### src/rtl/hs_pkg.sv
// hs_pkg: shared definitions for the four-phase handshake blocks.
//   hsState_e   - transmit FSM state encoding
//   SYNC_STAGES - flop count of the acknowledge synchronizer
package hs_pkg;

    localparam int unsigned SYNC_STAGES = 2;

    typedef enum logic [1:0] {
        IDLE         = 2'd0,
        ASSERT_RDY   = 2'd1,
        WAIT_ACK_LOW = 2'd2
    } hsState_e;

endpackage

### src/rtl/hs_sync.sv
// hs_sync: multi-flop synchronizer chain, reset to zero.
//   iClk  - destination clock
//   iRstn - asynchronous active-low reset
//   iD    - asynchronous input bits
//   oQ    - synchronized output (STAGES flops later)
module hs_sync #(
    parameter int unsigned WIDTH  = 1,
    parameter int unsigned STAGES = 2
) (
    input  logic             iClk,
    input  logic             iRstn,
    input  logic [WIDTH-1:0] iD,
    output logic [WIDTH-1:0] oQ
);

    logic [WIDTH-1:0] rChain [STAGES];

    // Shift chain: stage 0 samples the asynchronous input.
    always_ff @(posedge iClk or negedge iRstn) begin
        if (!iRstn) begin
            for (int unsigned i = 0; i < STAGES; i++) begin
                rChain[i] <= '0;
            end
        end else begin
            rChain[0] <= iD;
            for (int unsigned i = 1; i < STAGES; i++) begin
                rChain[i] <= rChain[i-1];
            end
        end
    end

    assign oQ = rChain[STAGES-1];

endmodule

### src/rtl/hs_tx_arbiter.sv
// hs_tx_arbiter: round-robin arbiter feeding one four-phase handshake channel.
// Optional feature macro: HS_ARB_TIMEOUT_EN (abort a transfer whose ack never
// arrives after TIMEOUT_CYCLES cycles in ASSERT_RDY).
//   iTxClk    - clock
//   iRstnTx   - asynchronous active-low reset
//   iReq      - per-requester request level, held until its oDone bit
//   iReqData  - packed payloads, requester i at [i*DATA_WIDTH +: DATA_WIDTH]
//   oDone     - one-cycle pulse to the served requester
//   oBusy     - high whenever the FSM is not IDLE
//   oTxRdy    - channel request towards the receiving domain
//   oData     - channel payload, held for the whole transfer
//   iRxAck    - channel acknowledge, asynchronous to iTxClk
//   oTimeout  - one-cycle pulse on an aborted transfer
module hs_tx_arbiter
    import hs_pkg::*;
#(
    parameter int unsigned DATA_WIDTH     = 32,
    parameter int unsigned NUM_REQ        = 4,
    parameter int unsigned TIMEOUT_CYCLES = 1023
) (
    input  logic                          iTxClk,
    input  logic                          iRstnTx,
    input  logic [NUM_REQ-1:0]            iReq,
    input  logic [NUM_REQ*DATA_WIDTH-1:0] iReqData,
    output logic [NUM_REQ-1:0]            oDone,
    output logic                          oBusy,
    output logic                          oTxRdy,
    output logic [DATA_WIDTH-1:0]         oData,
    input  logic                          iRxAck,
    output logic                          oTimeout
);

    localparam int unsigned PTR_W  = (NUM_REQ > 1) ? $clog2(NUM_REQ) : 1;
    localparam int unsigned WARM_W = $clog2(SYNC_STAGES + 1);

    hsState_e              state;
    hsState_e              nextState;
    logic                  rAckSync;
    logic [PTR_W-1:0]      rPtr;
    logic [PTR_W-1:0]      rGrant;
    logic [PTR_W-1:0]      candIdx;
    logic [PTR_W-1:0]      grantIdx;
    logic                  grantFound;
    logic                  grantValid;
    logic [WARM_W-1:0]     rWarm;
    logic                  syncReady;
    logic                  timeoutHit;
    logic                  abortedQ;

    logic                  nxtTxRdy;
    logic [DATA_WIDTH-1:0] nxtData;
    logic [NUM_REQ-1:0]    nxtDone;
    logic                  nxtTimeout;
    logic [PTR_W-1:0]      nxtPtr;
    logic [PTR_W-1:0]      nxtGrant;

    hs_sync #(
        .WIDTH  (1),
        .STAGES (SYNC_STAGES)
    ) uAckSync (
        .iClk  (iTxClk),
        .iRstn (iRstnTx),
        .iD    (iRxAck),
        .oQ    (rAckSync)
    );

    // The synchronizer reads 0 right after reset regardless of iRxAck, so
    // grants wait until the chain has refilled with a real sample.
    always_ff @(posedge iTxClk or negedge iRstnTx) begin
        if (!iRstnTx) begin
            rWarm <= '0;
        end else if (!syncReady) begin
            rWarm <= rWarm + WARM_W'(1);
        end
    end

    assign syncReady = (rWarm == WARM_W'(SYNC_STAGES));

    // Round-robin search starting at rPtr.
    always_comb begin
        grantFound = 1'b0;
        grantIdx   = '0;
        candIdx    = '0;
        for (int unsigned i = 0; i < NUM_REQ; i++) begin
            candIdx = PTR_W'((32'(rPtr) + i) % NUM_REQ);
            if (!grantFound && iReq[candIdx]) begin
                grantFound = 1'b1;
                grantIdx   = candIdx;
            end
        end
    end

    // No grant while a stale ack is visible or while oDone is still pulsing.
    assign grantValid = grantFound && !rAckSync && syncReady && (oDone == '0);

`ifdef HS_ARB_TIMEOUT_EN
    localparam int unsigned CNT_W = $clog2(TIMEOUT_CYCLES + 1);

    logic [CNT_W-1:0] rTimeoutCnt;

    assign timeoutHit = (state == ASSERT_RDY) && !rAckSync &&
                        (rTimeoutCnt == CNT_W'(TIMEOUT_CYCLES - 1));

    // Cycles spent in ASSERT_RDY; abortedQ suppresses the second oDone.
    always_ff @(posedge iTxClk or negedge iRstnTx) begin
        if (!iRstnTx) begin
            rTimeoutCnt <= '0;
            abortedQ    <= 1'b0;
        end else begin
            if ((state == ASSERT_RDY) && (nextState == ASSERT_RDY)) begin
                rTimeoutCnt <= rTimeoutCnt + CNT_W'(1);
            end else begin
                rTimeoutCnt <= '0;
            end
            if (timeoutHit) begin
                abortedQ <= 1'b1;
            end else if (state == IDLE) begin
                abortedQ <= 1'b0;
            end
        end
    end
`else
    logic unusedTimeoutCfg;

    // The limit only matters when the abort path is built.
    assign unusedTimeoutCfg = ^TIMEOUT_CYCLES;
    assign timeoutHit       = 1'b0;
    assign abortedQ         = 1'b0;
`endif

    // State register.
    always_ff @(posedge iTxClk or negedge iRstnTx) begin
        if (!iRstnTx) begin
            state <= IDLE;
        end else begin
            state <= nextState;
        end
    end

    // Next-state logic.
    always_comb begin
        nextState = state;
        unique case (state)
            IDLE: begin
                if (grantValid) nextState = ASSERT_RDY;
            end
            ASSERT_RDY: begin
                if (rAckSync || timeoutHit) nextState = WAIT_ACK_LOW;
            end
            WAIT_ACK_LOW: begin
                if (!rAckSync) nextState = IDLE;
            end
            default: nextState = IDLE;
        endcase
    end

    // Next values of the registered outputs and arbitration state.
    always_comb begin
        nxtTxRdy   = oTxRdy;
        nxtData    = oData;
        nxtDone    = '0;
        nxtTimeout = 1'b0;
        nxtPtr     = rPtr;
        nxtGrant   = rGrant;
        unique case (state)
            IDLE: begin
                if (grantValid) begin
                    nxtTxRdy = 1'b1;
                    nxtData  = iReqData[32'(grantIdx)*DATA_WIDTH +: DATA_WIDTH];
                    nxtGrant = grantIdx;
                    nxtPtr   = (grantIdx == PTR_W'(NUM_REQ - 1)) ? '0 : grantIdx + PTR_W'(1);
                end
            end
            ASSERT_RDY: begin
                if (rAckSync) begin
                    nxtTxRdy = 1'b0;
                end else if (timeoutHit) begin
                    nxtTxRdy        = 1'b0;
                    nxtDone[rGrant] = 1'b1;
                    nxtTimeout      = 1'b1;
                end
            end
            WAIT_ACK_LOW: begin
                if (!rAckSync && !abortedQ) nxtDone[rGrant] = 1'b1;
            end
            default: begin
                nxtTxRdy = 1'b0;
            end
        endcase
    end

    // Output and arbitration registers.
    always_ff @(posedge iTxClk or negedge iRstnTx) begin
        if (!iRstnTx) begin
            oTxRdy   <= 1'b0;
            oData    <= '0;
            oDone    <= '0;
            oTimeout <= 1'b0;
            oBusy    <= 1'b0;
            rPtr     <= '0;
            rGrant   <= '0;
        end else begin
            oTxRdy   <= nxtTxRdy;
            oData    <= nxtData;
            oDone    <= nxtDone;
            oTimeout <= nxtTimeout;
            oBusy    <= (nextState != IDLE);
            rPtr     <= nxtPtr;
            rGrant   <= nxtGrant;
        end
    end

endmodule

### config.mk
export PLATFORM = asap7
export DESIGN_NAME = hs_tx_arbiter
export DESIGN_NICKNAME = d
export VERILOG_FILES = /design/src/rtl/hs_pkg.sv /design/src/rtl/hs_sync.sv /design/src/rtl/hs_tx_arbiter.sv
export SDC_FILE = /design/constraint.sdc
export NUM_CORES = 1
export LEC_CHECK = 0
export CAP_MARGIN = 40
export CORE_MARGIN = 1
export CORE_UTILIZATION = 66
export CORNER = WC
export CTS_BUF_LIST = BUFx8_ASAP7_75t_R
export DETAILED_ROUTE_END_ITERATION = 8
export DONT_BUFFER_PORTS = 1
export GPL_TIMING_DRIVEN = 0
export MAX_ROUTING_LAYER = M5
export PLACE_DENSITY = 0.88
export SLEW_MARGIN = 10
export SYNTH_ARGS = -nofsm -noshare
export SYNTH_HDL_FRONTEND = slang
export SYNTH_SLANG_ARGS = --single-unit
### constraint.sdc
# times in ps, capacitances in fF
create_clock -name iTxClk -period 560 [get_ports iTxClk]
set_input_delay 28 -clock iTxClk [delete_from_list [all_inputs] [get_ports iTxClk]]
set_output_delay 28 -clock iTxClk [all_outputs]
set_load 0.5 [all_outputs]
[Yosys cells after proc, flatten, opt, wreduce, memory -nomap -nowiden]
Cells that the tools add are included.
Storage, ports and cells
  word-level logic and storage cells: 73
  bits in writable memories: 0
  bits in read-only memories: 0
  output and inout port bits: 39
  latch bits: 0
  memories kept: 0
  register bits: 48
Cells by class
  add/subtract/negate cells: 5
  multiply operators: 0
  bitwise gates (word level): 1
  equal/unequal tests: 6
  divide/modulo/power cells: 0
  multiplexer cells: 28
  shift-type cells: 1
  reduce and logical (&&, ||, !) cells: 16
  order comparisons: 6
Operators with widths (count)
  variable part select 128 x 8 -> 32 bit: 1
  two-way mux 2 bit: 8
  less-than comparator 2 x 3 -> 1 bit, second input constant: 5
  two-way mux 1 bit: 11
  binary-select mux 1 bit (select 2 bit): 4
  two-way mux 4 bit: 2
  logical AND 1 bit: 7
  adder 2 x 1 -> 2 bit, second input constant: 3
  equality test 2 bit, second input constant: 3
  one-hot mux 2 bit (3 select lines): 1
  adder 2 bit, second input constant: 2
  zero test 1 bit: 4
  zero test 4 bit: 1
  one-hot mux 1 bit (3 select lines): 1
  AND reduction 3 bit: 1
  demux 1 bit (select 2 bit): 1
  equality test 2 x 1 -> 1 bit, second input constant: 1
  greater-or-equal comparator 2 x 1 -> 1 bit, second input constant: 1
  zero test 2 bit: 1
  inequality test 2 x 1 -> 1 bit, second input constant: 1
  inequality test 2 bit, second input constant: 1
  AND reduction 2 bit: 1
  nonzero test 2 bit: 1
  NOT 1 bit: 1

[Logic depth before layout (Yosys ltp)]
Gate-level depths: netlist (run 1).
  depth after elaboration: 18
  mapped depth: 8

[Cells and area by module]
A second synthesis (run 1) with hierarchy kept.
Unflattened totals
  cell total of the unflattened synthesis: 677
  area total of the unflattened synthesis: 85.045 µm²
By module, submodules not included
  hs_tx_arbiter: instances 1, cells an instance 672, area an instance 84.097 µm²
  hs_sync: instances 1, cells an instance 5, area an instance 0.948 µm²

[Worst setup path before layout (run 1)]
OpenSTA, ideal clock, no wires.
  path type: register to register
  start: register uAckSync.rChain (netlist bit uAckSync.oQ)
  end: register oData[29]
  setup slack: 133.7 ps
  setup time: 10.9 ps
  stages on the path, launching flop included: 7
  arrival: 415.4 ps
  cells stage by stage: DFFASRHQNx1 > AND2x2 > AND5x2 > NAND2x1 > OR5x1 > OA211x2 > BUFx3
Between the ends
  longest elaborated chain between the ends: 5
RTL lines
  from (decl): RTL line hs_sync.sv:16  | logic [WIDTH-1:0] rChain [STAGES];
  from (signal, indexed assignment): RTL line hs_sync.sv:27  | rChain[i] <= rChain[i-1];
  zero test 1 bit
  logical AND 1 bit (3 in series): RTL line hs_tx_arbiter.sv:94  | assign grantValid = grantFound && !rAckSync && syncReady && (oDone == '0);
  AND reduction 2 bit (no line)
  to (signal assigned): RTL line hs_tx_arbiter.sv:204  | oData <= nxtData;
  to (decl): RTL line hs_tx_arbiter.sv:28  | output logic [DATA_WIDTH-1:0] oData,
No other way between the ends.
A chain may end at the register's enable or synchronous reset.

[Worst setup path after layout (run 1)]
  start: register rPtr[1]
  end: register oData[16]
Between the ends
  longest elaborated chain between the ends: 16
RTL lines
  from (decl): RTL line hs_tx_arbiter.sv:39  | logic [PTR_W-1:0] rPtr;
  from (signal assigned): RTL line hs_tx_arbiter.sv:208  | rPtr <= nxtPtr;
  branches (longest 16 deep; another with adder 2 x 1 -> 2 bit)
Parallel ways; which one is timed is not known. The select of a mux whose other input is x is not followed.

==> metrics.log, run 1 <==
[metrics] combinational cell fraction of total power: 63.6%
[metrics] worst-margin pin slew: 157.6 ps
[metrics] category of the worst setup path capture point: flip-flop
[metrics] run status: completed
[metrics] startpoint of the worst-slack reg-to-reg timing path: rPtr[1]$_DFFE_PN0P_
[metrics] global-route wire length before repair: 2983 um
[metrics] Layout Area Growth over Synthesis: 17.55%
[metrics] critical path class: flip-flop to flip-flop
[metrics] total routing usage reported by global routing: 19.66%
[metrics] deepest level of the CTS H-tree: 2
[metrics] library cell with the largest summed area after synthesis: DFFASRHQNx1_ASAP7_75t_R
[metrics] area share of the largest cell type after synthesis: 25.27%
[metrics] 1st-iter DRT viols: 162
[metrics] fraction of layout cells with a size suffix above 1: 40.17%
[metrics] number of nets at the end of the flow: 851
[metrics] top-level I/O count: 174
[metrics] required arrival time at the worst endpoint: 604 ps
[metrics] switching power: 0.0002500 W
[metrics] Sink Count: 48
[metrics] final core utilization: 79.58%
[metrics] total wire length after detailed routing: 1954 um
[metrics] die footprint: 154.9 um2
[metrics] cell internal pwr: 0.0003269 W
[metrics] TritonCTS Buffers: 5
[metrics] Detailed Routing Iterations Pass 1: 5
[metrics] Worst Setup Start Kind: flip-flop
[metrics] synthesized netlist cell count: 565
[metrics] leading post-synthesis cells by cell area: DFFASRHQNx1_ASAP7_75t_R 25%, AOI221x1_ASAP7_75t_R 18%, AND4x1_ASAP7_75t_R 9.2%
[metrics] biggest fanout along the worst timing path: 10
[metrics] count of vias placed by the detailed router: 6530
[metrics] syn_area_per_cell: 0.1275 um2
[metrics] data arrival time at the worst-slack endpoint: 561 ps
[metrics] fin crit share: 92.39%
[metrics] endpoints failing hold: 0
[metrics] Worst IR Drop VDD: 3505 uV
[metrics] routed len/inst: 2.464 um
[metrics] post-route antenna net violation count: 0
[metrics] final-layout setup total negative slack: 0 ps
[metrics] clock tree from TritonCTS: done
[metrics] global placement routability congestion: 0.6329
[metrics] Remaining Overflow, GRT: 0
[metrics] Yosys warning total: 1
[metrics] final standard cell area without fillers: 84.65 um2
[metrics] worst clock skew: 3.802 ps
[metrics] FFs w/ async S/R, synth: 100.0%
[metrics] number of rows created at floorplan: 38
[metrics] largest net degree at the start of global routing: 49
[metrics] clock network latency to the later pin of the worst-skew pair: 72 ps
[metrics] final number of setup-violating endpoints: 0
[metrics] half-perimeter wire length after placement: 1412 um
[metrics] post-route insts no fill: 793
[metrics] DP Cell Count: 688
[metrics] Net Sw Frac: 43.28%
[metrics] flop-to-flop setup slack: 43 ps
[metrics] overall power of the completed layout: 0.0005777 W
[metrics] Pwr per Cell Area: 6824 nW/um2
[metrics] clk slew on worst S/H paths: 29 ps
[metrics] sequential-to-total area share from yosys stat: 25.27%
[metrics] Peak Freq: 1.933 GHz
[metrics] Die Y-Extent: 12.45 um
[metrics] starting density of the core: 67.69%
[metrics] relative contribution of the clock network to total power: 9.7%
[metrics] fraction of power consumed by sequential logic: 26.7%
[metrics] Yosys cell types: 29
[metrics] ys flop type: DFFASRHQNx1_ASAP7_75t_R
[metrics] relative max-transition margin: 50.76%
[metrics] count of input and output buffers: 0
[metrics] synthesis-stage register bit count: 48
[metrics] Root Buffer Master: BUFx8_ASAP7_75t_R
[metrics] class of the tightest hold or removal check: primary input to asynchronous set/reset pin
[metrics] Ant. Diodes: 0
[metrics] min Tclk post-route: 517.4 ps
[metrics] RSZ-0062 raised after global routing: false
[metrics] leakage power summed over all cells: 760.8 nW
[metrics] Max-Cap Viols: 0
[metrics] worst reg2reg endpoint: oData[16]$_DFFE_PN0P_
[metrics] maximum buffer depth of the clock tree: 2
[metrics] Vias/cell: 8.235
[metrics] final max-slew violation count: 0
[metrics] Core Area: 106.4 um2
[metrics] chip width: 12.45 um
[metrics] length in cells of the worst reg-to-reg path: 10
[metrics] remaining design rule violation count: 0
[metrics] placed instance area: 76.28 um2
[metrics] combined area of all synthesized cells: 72.01 um2
[metrics] vias in the first global route: 6216
## layout make-up
| type | count | area, um2 |
|---|---|---|
| Tap cell | 76 | 2.216 |
| Tie cell | 49 | 2.143 |
| Fill cell | 477 | 21.72 |
| Inverter | 83 | 3.645 |
| Clock inverter | 3 | 0.2770 |
| Sequential cell | 48 | 18.20 |
| Clock buffer | 5 | 0.8748 |
| Buffer | 71 | 5.511 |
| Timing Repair Buffer | 97 | 7.217 |
| Multi-Input combinational cell | 361 | 44.57 |
## metal layers
layer	global-route usage [%]	vias to the layer above	wire length, um
M7	-	-	0
M6	-	0	0
M5	7.403	0	176
M4	5.921	154	306
M3	29.98	666	906
M2	30.83	3366	565
M1	-	2344	-
## cells in the mapped netlist, drive strengths merged (2+ instances only)
master,number
OAI21,35
AO221,32
AND2,69
DFFASRHQN,48
AND3,2
AO21,9
OA211,34
AOI21,2
BUF,71
AOI221,64
NAND2,37
OA21,3
OR4,2
AND4,66
INV,83
## repair_timing
item | CTS | global route
hold buffers | 97 | 0
hold endpoints to repair | 80 | 0
setup buffers | 0 | 0
setup endpoints to repair | 0 | 0
## power groups by stage
stage / sequential [W] / combinational (W) / clock (W)
global placement: 0.000154 / 0.000300 / 0
floorplan: 0.000152 / 0.000267 / 0
global route: 0.000156 / 0.000384 / 0.0000583
CTS: 0.000154 / 0.000360 / 0.0000566
detailed placement: 0.000155 / 0.000307 / 0
finish: 0.000154 / 0.000367 / 0.0000562
## cell usage in the layout (no fill, tap or decap), types with 2 or more instances in the layout
cell,instances
OA211x2_ASAP7_75t_R,34
BUFx6f_ASAP7_75t_R,4
AOI21x1_ASAP7_75t_R,2
INVx1_ASAP7_75t_R,82
AND2x2_ASAP7_75t_R,68
OAI21x1_ASAP7_75t_R,35
NAND2x1_ASAP7_75t_R,37
BUFx8_ASAP7_75t_R,5
AO21x1_ASAP7_75t_R,9
BUFx4f_ASAP7_75t_R,2
INVx5_ASAP7_75t_R,2
TIEHIx1_ASAP7_75t_R,48
BUFx3_ASAP7_75t_R,7
DFFASRHQNx1_ASAP7_75t_R,48
OR4x1_ASAP7_75t_R,2
BUFx2_ASAP7_75t_R,155
OA21x2_ASAP7_75t_R,3
AND4x1_ASAP7_75t_R,65
AND3x1_ASAP7_75t_R,2
AOI221x1_ASAP7_75t_R,64
AO221x1_ASAP7_75t_R,32
## worst max-delay path: stages (launching register included)
cell and delay (ps):
DFFASRHQNx1_ASAP7_75t_R 94, BUFx4f_ASAP7_75t_R 45, AND2x2_ASAP7_75t_R 35, AO21x1_ASAP7_75t_R 41
AOI221x1_ASAP7_75t_R 33, BUFx3_ASAP7_75t_R 51, BUFx2_ASAP7_75t_R 70, NAND2x1_ASAP7_75t_R 26
BUFx2_ASAP7_75t_R 36, AOI221x1_ASAP7_75t_R 22, BUFx2_ASAP7_75t_R 33
## metrics by stage
| stage | hold slack [ps] | worst slack (ps) |
|---|---|---|
| after detailed placement | 0.8351 | 75.70 |
| after global placement | 1.167 | 82.44 |
| final | 5.014 | 42.62 |
| after global routing | 5.226 | 26.19 |
| after floorplan | -0.2478 | 133.7 |
| after CTS | 5.008 | 51.98 |
## registers in the layout, indices dropped and copies added (netlist names), 2 cells and up
register and flops:
oDone 4, rPtr 2, oData 32, state 2
rWarm 2, rGrant 2
## cells by family (layout without fill, tap and decap cells)
family,after synthesis,after routing,share of synthesized area (%)
AOI/OAI and AO/OA,181,181,38.02
DFF,48,48,25.27
buffers and inverters,154,259,12.72
other,2,49,0.1215
and+or+nand+nor,178,178,23.43
xor gates and xnor gates,2,2,0.4454
## worst max path at each step
stage                          start                    end  cells after the start  slack [ps]
5_1_grt          rPtr[1]$_DFFE_PN0P_  oData[20]$_DFFE_PN0P_                     10          26
4_1_cts          rPtr[1]$_DFFE_PN0P_  oData[20]$_DFFE_PN0P_                     10          52
3_3_place_gp   uAckSync.oQ$_DFF_PN0_  rGrant[1]$_DFFE_PN0P_                      5          82
6_report         rPtr[1]$_DFFE_PN0P_  oData[16]$_DFFE_PN0P_                     10          43
2_1_floorplan  uAckSync.oQ$_DFF_PN0_  oData[29]$_DFFE_PN0P_                      6         134
3_5_place_dp   uAckSync.oQ$_DFF_PN0_    rPtr[1]$_DFFE_PN0P_                      5          76
Note: power is estimated with default switching activity, not from simulation.
==> inputs of run 2 (changes only) <==
--- a/config.mk
+++ b/config.mk
@@ -6,6 +6,7 @@
 export NUM_CORES = 1
 export LEC_CHECK = 0
 export CAP_MARGIN = 40
+export CORE_ASPECT_RATIO = 0.8
 export CORE_MARGIN = 1
 export CORE_UTILIZATION = 66
 export CORNER = WC
==> metrics.log, run 2 (synthesis gave the netlist of run 1 again) <==
[metrics] run status: completed (unchanged)
[metrics] Pwr per Cell Area: 6831 nW/um2 (was 6824 nW/um2)
[metrics] chip width: 13.68 um (was 12.45 um)
[metrics] starting density of the core: 67.57% (was 67.69%)
[metrics] final max-slew violation count: 0 (unchanged)
[metrics] Remaining Overflow, GRT: 0 (unchanged)
[metrics] startpoint of the worst-slack reg-to-reg timing path: rPtr[1]$_DFFE_PN0P_ (unchanged)
[metrics] relative max-transition margin: 51.22% (was 50.76%)
[metrics] M4 GRT Util: 6.138% (was 5.921%)
[metrics] fraction of layout cells with a size suffix above 1: 39.92% (was 40.17%)
[metrics] global-route wire length before repair: 3042 um (was 2983 um)
[metrics] half-perimeter wire length after placement: 1418 um (was 1412 um)
[metrics] critical path class: flip-flop to flip-flop (unchanged)
[metrics] clock tree from TritonCTS: done (unchanged)
[metrics] global placement routability congestion: 0.6107 (was 0.6329)
[metrics] count of input and output buffers: 0 (unchanged)
[metrics] clk slew on worst S/H paths: 30 ps (was 29 ps)
[metrics] leakage power summed over all cells: 758.4 nW (was 760.8 nW)
[metrics] Peak Freq: 1.914 GHz (was 1.933 GHz)
[metrics] final-layout setup total negative slack: 0 ps (unchanged)
[metrics] TritonCTS Buffers: 5 (unchanged)
[metrics] routed len/inst: 2.593 um (was 2.464 um)
[metrics] count of vias placed by the detailed router: 6606 (was 6530)
[metrics] Top reg by flops: oData (unchanged)
[metrics] 1st-iter DRT viols: 204 (was 162)
[metrics] cell count along the critical path: 10 (unchanged)
[metrics] required arrival time at the worst endpoint: 608 ps (was 604 ps)
[metrics] Vias/cell: 8.448 (was 8.235)
[metrics] worst clock skew: 4.651 ps (was 3.802 ps)
[metrics] Worst IR Drop VDD: 2706 uV (was 3505 uV)
[metrics] length in cells of the worst reg-to-reg path: 10 (unchanged)
[metrics] Worst Setup Start Kind: flip-flop (unchanged)
[metrics] post-route antenna net violation count: 0 (unchanged)
[metrics] DP Worst Slack: 82.95 ps (was 75.70 ps)
[metrics] total wire length after detailed routing: 2028 um (was 1954 um)
[metrics] remaining design rule violation count: 0 (unchanged)
[metrics] largest stage delay on the critical path: 93 ps (was 94 ps)
[metrics] cell internal pwr: 0.0003241 W (was 0.0003269 W)
[metrics] class of the tightest hold or removal check: primary input to flip-flop (was primary input to asynchronous set/reset pin)
[metrics] most congested layer reported by global routing: M2 (unchanged)
[metrics] largest net degree at the start of global routing: 49 (unchanged)
[metrics] fraction of power consumed by sequential logic: 26.7% (about the same)
[metrics] die footprint: 155.1 um2 (was 154.9 um2)
[metrics] relative contribution of the clock network to total power: 9.7% (about the same)
[metrics] most common cell after layout, fill and taps aside: BUFx2_ASAP7_75t_R (unchanged)
[metrics] min Tclk post-route: 522.4 ps (was 517.4 ps)
[metrics] fin crit share: 93.28% (was 92.39%)
[metrics] crit path to: oData[22]$_DFFE_PN0P_ (was oData[16]$_DFFE_PN0P_)
[metrics] Net Sw Frac: 43.68% (was 43.28%)
[metrics] GRT M2 Usage: 33.26% (was 30.83%)
[metrics] RSZ-0062 raised after global routing: false (unchanged)
[metrics] Top cell by count, worst path: BUFx2_ASAP7_75t_R (unchanged)
[metrics] data arrival time at the worst-slack endpoint: 570 ps (was 561 ps)
[metrics] Die Y-Extent: 11.34 um (was 12.45 um)
[metrics] Ant. Diodes: 0 (unchanged)
[metrics] number of flip-flops under the largest register name: 32 (unchanged)
[metrics] Max-Cap Viols: 0 (unchanged)
[metrics] worst reg2reg endpoint: oData[22]$_DFFE_PN0P_ (was oData[16]$_DFFE_PN0P_)
[metrics] vias in the first global route: 6290 (was 6216)
[metrics] combined buffer and inverter count along the critical path: 5 (unchanged)
[metrics] endpoints failing hold: 0 (unchanged)
[metrics] total routing usage reported by global routing: 20.39% (was 19.66%)
[metrics] final number of setup-violating endpoints: 0 (unchanged)
[metrics] cell family contributing the most delay on the critical path: buffers and inverters (unchanged)
[metrics] Core Area: 106.6 um2 (was 106.4 um2)
[metrics] category of the worst setup path capture point: flip-flop (unchanged)
[metrics] number of rows created at floorplan: 34 (was 38)
[metrics] maximum buffer depth of the clock tree: 2 (unchanged)
[metrics] worst-margin pin slew: 156.1 ps (was 157.6 ps)
[metrics] commonest non-fill, non-tap cells in the layout: 152 x BUFx2_ASAP7_75t_R, 82 x INVx1_ASAP7_75t_R, 68 x AND2x2_ASAP7_75t_R (was 155 x BUFx2_ASAP7_75t_R, 82 x INVx1_ASAP7_75t_R, 68 x AND2x2_ASAP7_75t_R)
[metrics] Layout Area Growth over Synthesis: 17.27% (was 17.55%)
[metrics] combinational cell fraction of total power: 63.6% (about the same)
[metrics] largest registers ranked by flip-flop count: oData: 32 flops, oDone: 4 flops (unchanged)
[metrics] Detailed Routing Iterations Pass 1: 6 (was 5)
[metrics] critical path's slowest cell: DFFASRHQNx1_ASAP7_75t_R (unchanged)
[metrics] top-level I/O count: 174 (unchanged)
[metrics] GR M3 Demand/Resource: 30.33% (was 29.98%)
[metrics] flop-to-flop setup slack: 38 ps (was 43 ps)
[metrics] biggest fanout along the worst timing path: 10 (unchanged)
[metrics] CP Cell Sequence: BUFx4f -> AND2x2 -> AO21x1 -> AOI221x1 -> BUFx3 -> BUFx2 -> NAND2x1 -> BUFx2 -> AOI221x1 -> BUFx2 (unchanged)
[metrics] Root Buffer Master: BUFx8_ASAP7_75t_R (unchanged)
[metrics] clock network latency to the later pin of the worst-skew pair: 72 ps (about the same)
[metrics] worst setup path startpoint: rPtr[1]$_DFFE_PN0P_ (unchanged)
[metrics] Sink Count: 48 (unchanged)
[metrics] deepest level of the CTS H-tree: 2 (unchanged)
[metrics] overall power of the completed layout: 0.0005768 W (was 0.0005777 W)
[metrics] number of nets at the end of the flow: 848 (was 851)
[metrics] Setup WS post-layout: 37.64 ps (was 42.62 ps)
[metrics] switching power: 0.0002520 W (was 0.0002500 W)
-- run 2: cell types whose count changed in the layout (fill, tap and decap cells not counted) --
| cell | delta |
|---|---|
| BUFx2_ASAP7_75t_R | -3 |
| BUFx6f_ASAP7_75t_R | -2 |
| BUFx8_ASAP7_75t_R | +2 |
| INVx5_ASAP7_75t_R | -2 |
| CKINVDCx5p33_ASAP7_75t_R | +1 |
| INVx3_ASAP7_75t_R | +1 |
-- run 2: final cells by class --
class	instances	area, um2
buffer	71	5.511
clock buffer	5	0.8748
clock inverter	3	0.4666
fill	496	22.13
inverter	83	3.645
multi-input combinational	361	44.57
sequential	48	18.20
tap	68	1.983
tie	49	2.143
timing repair buffer	94	7.057
-- run 2: how the worst min path moves through the flow --
| stage | endpoint | cells after the start | slack, ps | start |
|---|---|---|---|---|
| floorplan | oBusy$_DFF_PN0_ | 0 | -0.2 | iRstnTx |
| global placement | oData[17]$_DFFE_PN0P_ | 0 | 1 | iRstnTx |
| detailed placement | oData[17]$_DFFE_PN0P_ | 0 | 1 | iRstnTx |
| CTS | oData[1]$_DFFE_PN0P_ | 3 | 0.3 | iReqData[65] |
| global route | oData[1]$_DFFE_PN0P_ | 3 | 1 | iReqData[65] |
| finish | oData[1]$_DFFE_PN0P_ | 3 | 3 | iReqData[65] |
-- run 2: worst reg2reg max path, stage by stage (launching register included) --
cell and delay [ps]:
DFFASRHQNx1_ASAP7_75t_R 93, BUFx4f_ASAP7_75t_R 45, AND2x2_ASAP7_75t_R 35, AO21x1_ASAP7_75t_R 42, AOI221x1_ASAP7_75t_R 34, BUFx3_ASAP7_75t_R 50
BUFx2_ASAP7_75t_R 74, NAND2x1_ASAP7_75t_R 29, BUFx2_ASAP7_75t_R 37, AOI221x1_ASAP7_75t_R 26, BUFx2_ASAP7_75t_R 36
-- run 2: power by group through the flow --
| stage | Sequential, W | Combinational [W] | Clock [W] |
|---|---|---|---|
| after floorplan | 0.000152 | 0.000267 | 0 |
| after global placement | 0.000154 | 0.000301 | 0 |
| after detailed placement | 0.000155 | 0.000308 | 0 |
| after CTS | 0.000153 | 0.000358 | 0.0000563 |
| after global routing | 0.000156 | 0.000381 | 0.0000590 |
| final | 0.000154 | 0.000367 | 0.0000562 |
-- run 2: stage by stage --
| stage | hold slack [ps] | instance area [um2] | util [%] | instances |
|---|---|---|---|---|
| floorplan | -0.2478 | 74.07 | - | 612 |
| global placement | 1.277 | 76.05 | 71.35 | 680 |
| detailed placement | 1.337 | 76.05 | 71.35 | 680 |
| CTS | 0.3159 | 84.45 | 79.23 | 782 |
| global route | 0.9505 | 84.45 | 79.23 | 782 |
| finish | 3.098 | 84.45 | 79.23 | 782 |
-- run 2: layer usage --
layer / vias up / routed length [um]
M7: - / 0
M3: 714 / 906
M5: 0 / 166
M1: 2338 / -
M2: 3425 / 599
M4: 129 / 356
M6: 0 / 0
-- run 2: what timing repair did --
item	4_1_cts	5_1_grt
hold buffers	94	0
endpoints found under the hold margin	80	0
setup buffers	0	0
==> inputs of run 3 (changes only) <==
--- a/config.mk
+++ b/config.mk
@@ -5,17 +5,18 @@
 export SDC_FILE = /design/constraint.sdc
 export NUM_CORES = 1
 export LEC_CHECK = 0
-export CAP_MARGIN = 40
+export ABC_AREA = 1
+export CAP_MARGIN = 0
 export CORE_ASPECT_RATIO = 0.8
 export CORE_MARGIN = 1
-export CORE_UTILIZATION = 66
+export CORE_UTILIZATION = 65
 export CORNER = WC
 export CTS_BUF_LIST = BUFx8_ASAP7_75t_R
 export DETAILED_ROUTE_END_ITERATION = 8
 export DONT_BUFFER_PORTS = 1
 export GPL_TIMING_DRIVEN = 0
 export MAX_ROUTING_LAYER = M5
-export PLACE_DENSITY = 0.88
+export PLACE_DENSITY = 0.87
 export SLEW_MARGIN = 10
 export SYNTH_ARGS = -nofsm -noshare
 export SYNTH_HDL_FRONTEND = slang
==> metrics.log, run 3 <==
[metrics] commonest cells in the netlist: 86 x NAND2x1_ASAP7_75t_R, 84 x NOR2x1_ASAP7_75t_R, 82 x INVx1_ASAP7_75t_R (was 82 x INVx1_ASAP7_75t_R, 68 x AND2x2_ASAP7_75t_R, 65 x AND4x1_ASAP7_75t_R)
[metrics] Die Y-Extent: 10.71 um (was 11.34 um)
[metrics] clock tree from TritonCTS: done (unchanged)
[metrics] Yosys cell types: 26 (was 29)
[metrics] largest stage delay on the critical path: 95 ps (was 93 ps)
[metrics] clk slew on worst S/H paths: 28 ps (was 30 ps)
[metrics] depth of the worst hold-timing path: 3 (unchanged)
[metrics] chip width: 12.89 um (was 13.68 um)
[metrics] remaining design rule violation count: 0 (unchanged)
[metrics] maximum buffer depth of the clock tree: 2 (unchanged)
[metrics] largest net degree at the start of global routing: 49 (unchanged)
[metrics] 1st-iter DRT viols: 75 (was 204)
[metrics] category of the worst setup path capture point: flip-flop (unchanged)
[metrics] length in cells of the worst reg-to-reg path: 15 (was 10)
[metrics] count of vias placed by the detailed router: 5354 (was 6606)
[metrics] Detailed Routing Iterations Pass 1: 4 (was 6)
[metrics] commonest non-fill, non-tap cells in the layout: 151 x BUFx2_ASAP7_75t_R, 85 x NAND2x1_ASAP7_75t_R, 81 x INVx1_ASAP7_75t_R (was 152 x BUFx2_ASAP7_75t_R, 82 x INVx1_ASAP7_75t_R, 68 x AND2x2_ASAP7_75t_R)
[metrics] Layout Area Growth over Synthesis: 29.74% (was 17.27%)
[metrics] largest registers ranked by flip-flop count: oData: 32 flops, oDone: 4 flops (unchanged)
[metrics] Sink Count: 48 (unchanged)
[metrics] critical path class: flip-flop to flip-flop (unchanged)
[metrics] required arrival time at the worst endpoint: 599 ps (was 608 ps)
[metrics] top-level I/O count: 174 (unchanged)
[metrics] leading post-synthesis cells by cell area: DFFASRHQNx1_ASAP7_75t_R 30%, OAI21x1_ASAP7_75t_R 14%, NAND2x1_ASAP7_75t_R 12% (was DFFASRHQNx1_ASAP7_75t_R 25%, AOI221x1_ASAP7_75t_R 18%, AND4x1_ASAP7_75t_R 9.2%)
[metrics] global-route wire length before repair: 2582 um (was 3042 um)
[metrics] run status: finished, violations left (was completed)
[metrics] routed length on M4: 248 um (was 356 um)
[metrics] Root Buffer Master: BUFx8_ASAP7_75t_R (unchanged)
[metrics] RSZ-0062 raised after global routing: true (was false)
[metrics] Peak Freq: 1.826 GHz (was 1.914 GHz)
[metrics] area share of the largest cell type after synthesis: 29.52% (was 25.27%)
[metrics] Top cell by count, worst path: OAI21x1_ASAP7_75t_R (was BUFx2_ASAP7_75t_R)
[metrics] most common cell after layout, fill and taps aside: BUFx2_ASAP7_75t_R (unchanged)
[metrics] cell family contributing the most delay on the critical path: buffers and inverters (unchanged)
[metrics] failing checks: negative hold slack
[metrics] Top reg by flops: oData (unchanged)
[metrics] starting density of the core: 67.84% (was 67.57%)
[metrics] TritonCTS Buffers: 5 (unchanged)
[metrics] class of the tightest hold or removal check: primary input to flip-flop (unchanged)
[metrics] count of input and output buffers: 0 (unchanged)
[metrics] relative max-transition margin: 65.10% (was 51.22%)
[metrics] routed len/inst: 2.177 um (was 2.593 um)
[metrics] sequential-to-total area share from yosys stat: 29.52% (was 25.27%)
[metrics] critical path's slowest cell: DFFASRHQNx1_ASAP7_75t_R (unchanged)
[metrics] min Tclk post-route: 547.7 ps (was 522.4 ps)
[metrics] Max-Cap Viols: 0 (unchanged)
[metrics] CP Cell Sequence: BUFx6f -> INVx4 -> NAND2x1 -> NAND2x1 -> NOR2x1 -> OAI21x1 -> NAND2x2 -> OAI21x1 -> BUFx6f -> BUFx6f -> BUFx12f -> NOR2x2 -> OAI21x1 -> NAND2x1 -> OAI21x1 (was BUFx4f -> AND2x2 -> AO21x1 -> AOI221x1 -> BUFx3 -> BUFx2 -> NAND2x1 -> BUFx2 -> AOI221x1 -> BUFx2)
[metrics] Vias/cell: 6.855 (was 8.448)
[metrics] post-route antenna net violation count: 0 (unchanged)
[metrics] Post-Route Hold Slack: -2.330 ps (was 3.098 ps)
[metrics] Yosys warning total: 1 (unchanged)
[metrics] half-perimeter wire length after placement: 1132 um (was 1418 um)
[metrics] library cell with the largest summed area after synthesis: DFFASRHQNx1_ASAP7_75t_R (unchanged)
[metrics] endpoints failing hold: 12 (was 0)
[metrics] combined area of all synthesized cells: 61.63 um2 (was 72.01 um2)
[metrics] biggest fanout along the worst timing path: 8 (was 10)
[metrics] most common cell in the synthesized netlist: NAND2x1_ASAP7_75t_R (was INVx1_ASAP7_75t_R)
[metrics] vias in the first global route: 5325 (was 6290)
[metrics] M2 layer wirelength in the final routing: 521 um (was 599 um)
[metrics] routed length on M3: 831 um (was 906 um)
[metrics] number of flip-flops under the largest register name: 32 (unchanged)
[metrics] cell count along the critical path: 15 (was 10)
[metrics] global placement routability congestion: 0.6318 (was 0.6107)
[metrics] combined buffer and inverter count along the critical path: 5 (unchanged)
[metrics] synthesis-stage register bit count: 48 (unchanged)
[metrics] worst clock skew: 3.327 ps (was 4.651 ps)
[metrics] clock network latency to the later pin of the worst-skew pair: 69 ps (was 72 ps)
[metrics] total routing usage reported by global routing: 19.00% (was 20.39%)
[metrics] synthesized netlist cell count: 510 (was 565)
[metrics] final core utilization: 88.01% (was 79.23%)
[metrics] final max-slew violation count: 0 (unchanged)
[metrics] total wire length after detailed routing: 1700 um (was 2028 um)
[metrics] Ant. Diodes: 0 (unchanged)
[metrics] Core Area: 90.85 um2 (was 106.6 um2)
[metrics] number of rows created at floorplan: 31 (was 34)
[metrics] deepest level of the CTS H-tree: 2 (unchanged)
[metrics] Worst Setup Start Kind: flip-flop (unchanged)
[metrics] final number of setup-violating endpoints: 0 (unchanged)
[metrics] fin crit share: 97.80% (was 93.28%)
[metrics] ys flop type: DFFASRHQNx1_ASAP7_75t_R (unchanged)
[metrics] worst-margin pin slew: 111.7 ps (was 156.1 ps)
[metrics] fraction of layout cells with a size suffix above 1: 29.90% (was 39.92%)
[metrics] data arrival time at the worst-slack endpoint: 586 ps (was 570 ps)
[metrics] number of nets at the end of the flow: 853 (was 848)
[metrics] syn_area_per_cell: 0.1208 um2 (was 0.1275 um2)
[metrics] die footprint: 138.0 um2 (was 155.1 um2)
[metrics] Remaining Overflow, GRT: 0 (unchanged)
[metrics] FFs w/ async S/R, synth: 100.0% (unchanged)
run 3: repair_timing:
item / CTS / global route
endpoints found under the setup margin: 34 / 35
hold buffers: 128 / 14
setup buffers: 7 / 6
endpoints found under the hold margin: 81 / 13
gates cloned: 0 / 0
pin swaps: 3 / 22
run 3: area by class of cell:
| type | count | area (um2) |
|---|---|---|
| multi-input combinational | 345 | 37.30 |
| sequential | 48 | 18.20 |
| timing repair buffer | 155 | 12.01 |
| fill | 325 | 10.89 |
| buffer | 31 | 3.718 |
| inverter | 83 | 3.689 |
| tie | 49 | 2.143 |
| tap | 62 | 1.808 |
| clock buffer | 5 | 0.8748 |
| clock inverter | 3 | 0.2187 |
run 3: stage by stage:
step                setup slack [ps]  cells  area, um2  setup TNS (ps)
floorplan                      29.99    557      63.69               0
global placement              -25.63    619      65.49          -507.8
detailed placement            -35.46    619      65.49          -811.0
CTS                           0.1322    762      76.94               0
global route                  -7.868    781      79.96          -68.36
finish                         12.33    781      79.96               0
run 3: worst paths after layout:
kind / end / from / slack (ps)
min in group asynchronous: rWarm[0]$_DFFE_PN0N_ / iRstnTx / 6
max reg2reg: oData[30]$_DFFE_PN0P_ / rPtr[0]$_DFFE_PN0P_ / 12
min reg2reg: uAckSync.oQ$_DFF_PN0_ / uAckSync.rChain[1]$_DFF_PN0_ / 74
max: oData[30]$_DFFE_PN0P_ / rPtr[0]$_DFFE_PN0P_ / 12
max in group asynchronous: oData[30]$_DFFE_PN0P_ / iRstnTx / 509
min: oData[20]$_DFFE_PN0P_ / iReqData[84] / -2
run 3: layer usage:
metal | vias up | part of all wire [%] | track usage, %
M2 | 2739 | 31 | 31.14
M6 | 0 | 0 | -
M1 | 1985 | - | -
M5 | 0 | 5.8 | 4.285
M7 | - | 0 | -
M3 | 524 | 49 | 30.41
M4 | 106 | 15 | 5.237
run 3: worst register-to-register path, stage by stage (launching register included):
cell and delay, ps:
DFFASRHQNx1_ASAP7_75t_R 95, BUFx6f_ASAP7_75t_R 42, INVx4_ASAP7_75t_R 26, NAND2x1_ASAP7_75t_R 23, NAND2x1_ASAP7_75t_R 30, NOR2x1_ASAP7_75t_R 24, OAI21x1_ASAP7_75t_R 43, NAND2x2_ASAP7_75t_R 31
OAI21x1_ASAP7_75t_R 21, BUFx6f_ASAP7_75t_R 38, BUFx6f_ASAP7_75t_R 39, BUFx12f_ASAP7_75t_R 29, NOR2x2_ASAP7_75t_R 14, OAI21x1_ASAP7_75t_R 22, NAND2x1_ASAP7_75t_R 20, OAI21x1_ASAP7_75t_R 21
run 3: cell families after synthesis:
group,share of synthesized area [%]
xor gates and xnor gates,0.7807
buffers and inverters,10.39
other,0.1419
and+or+nand+nor,27.61
AOI/OAI and AO/OA,31.56
DFF,29.52
Power of run 3 is not shown: default switching activity piles up to over one toggle a cycle in this logic, so the estimate is an artifact.
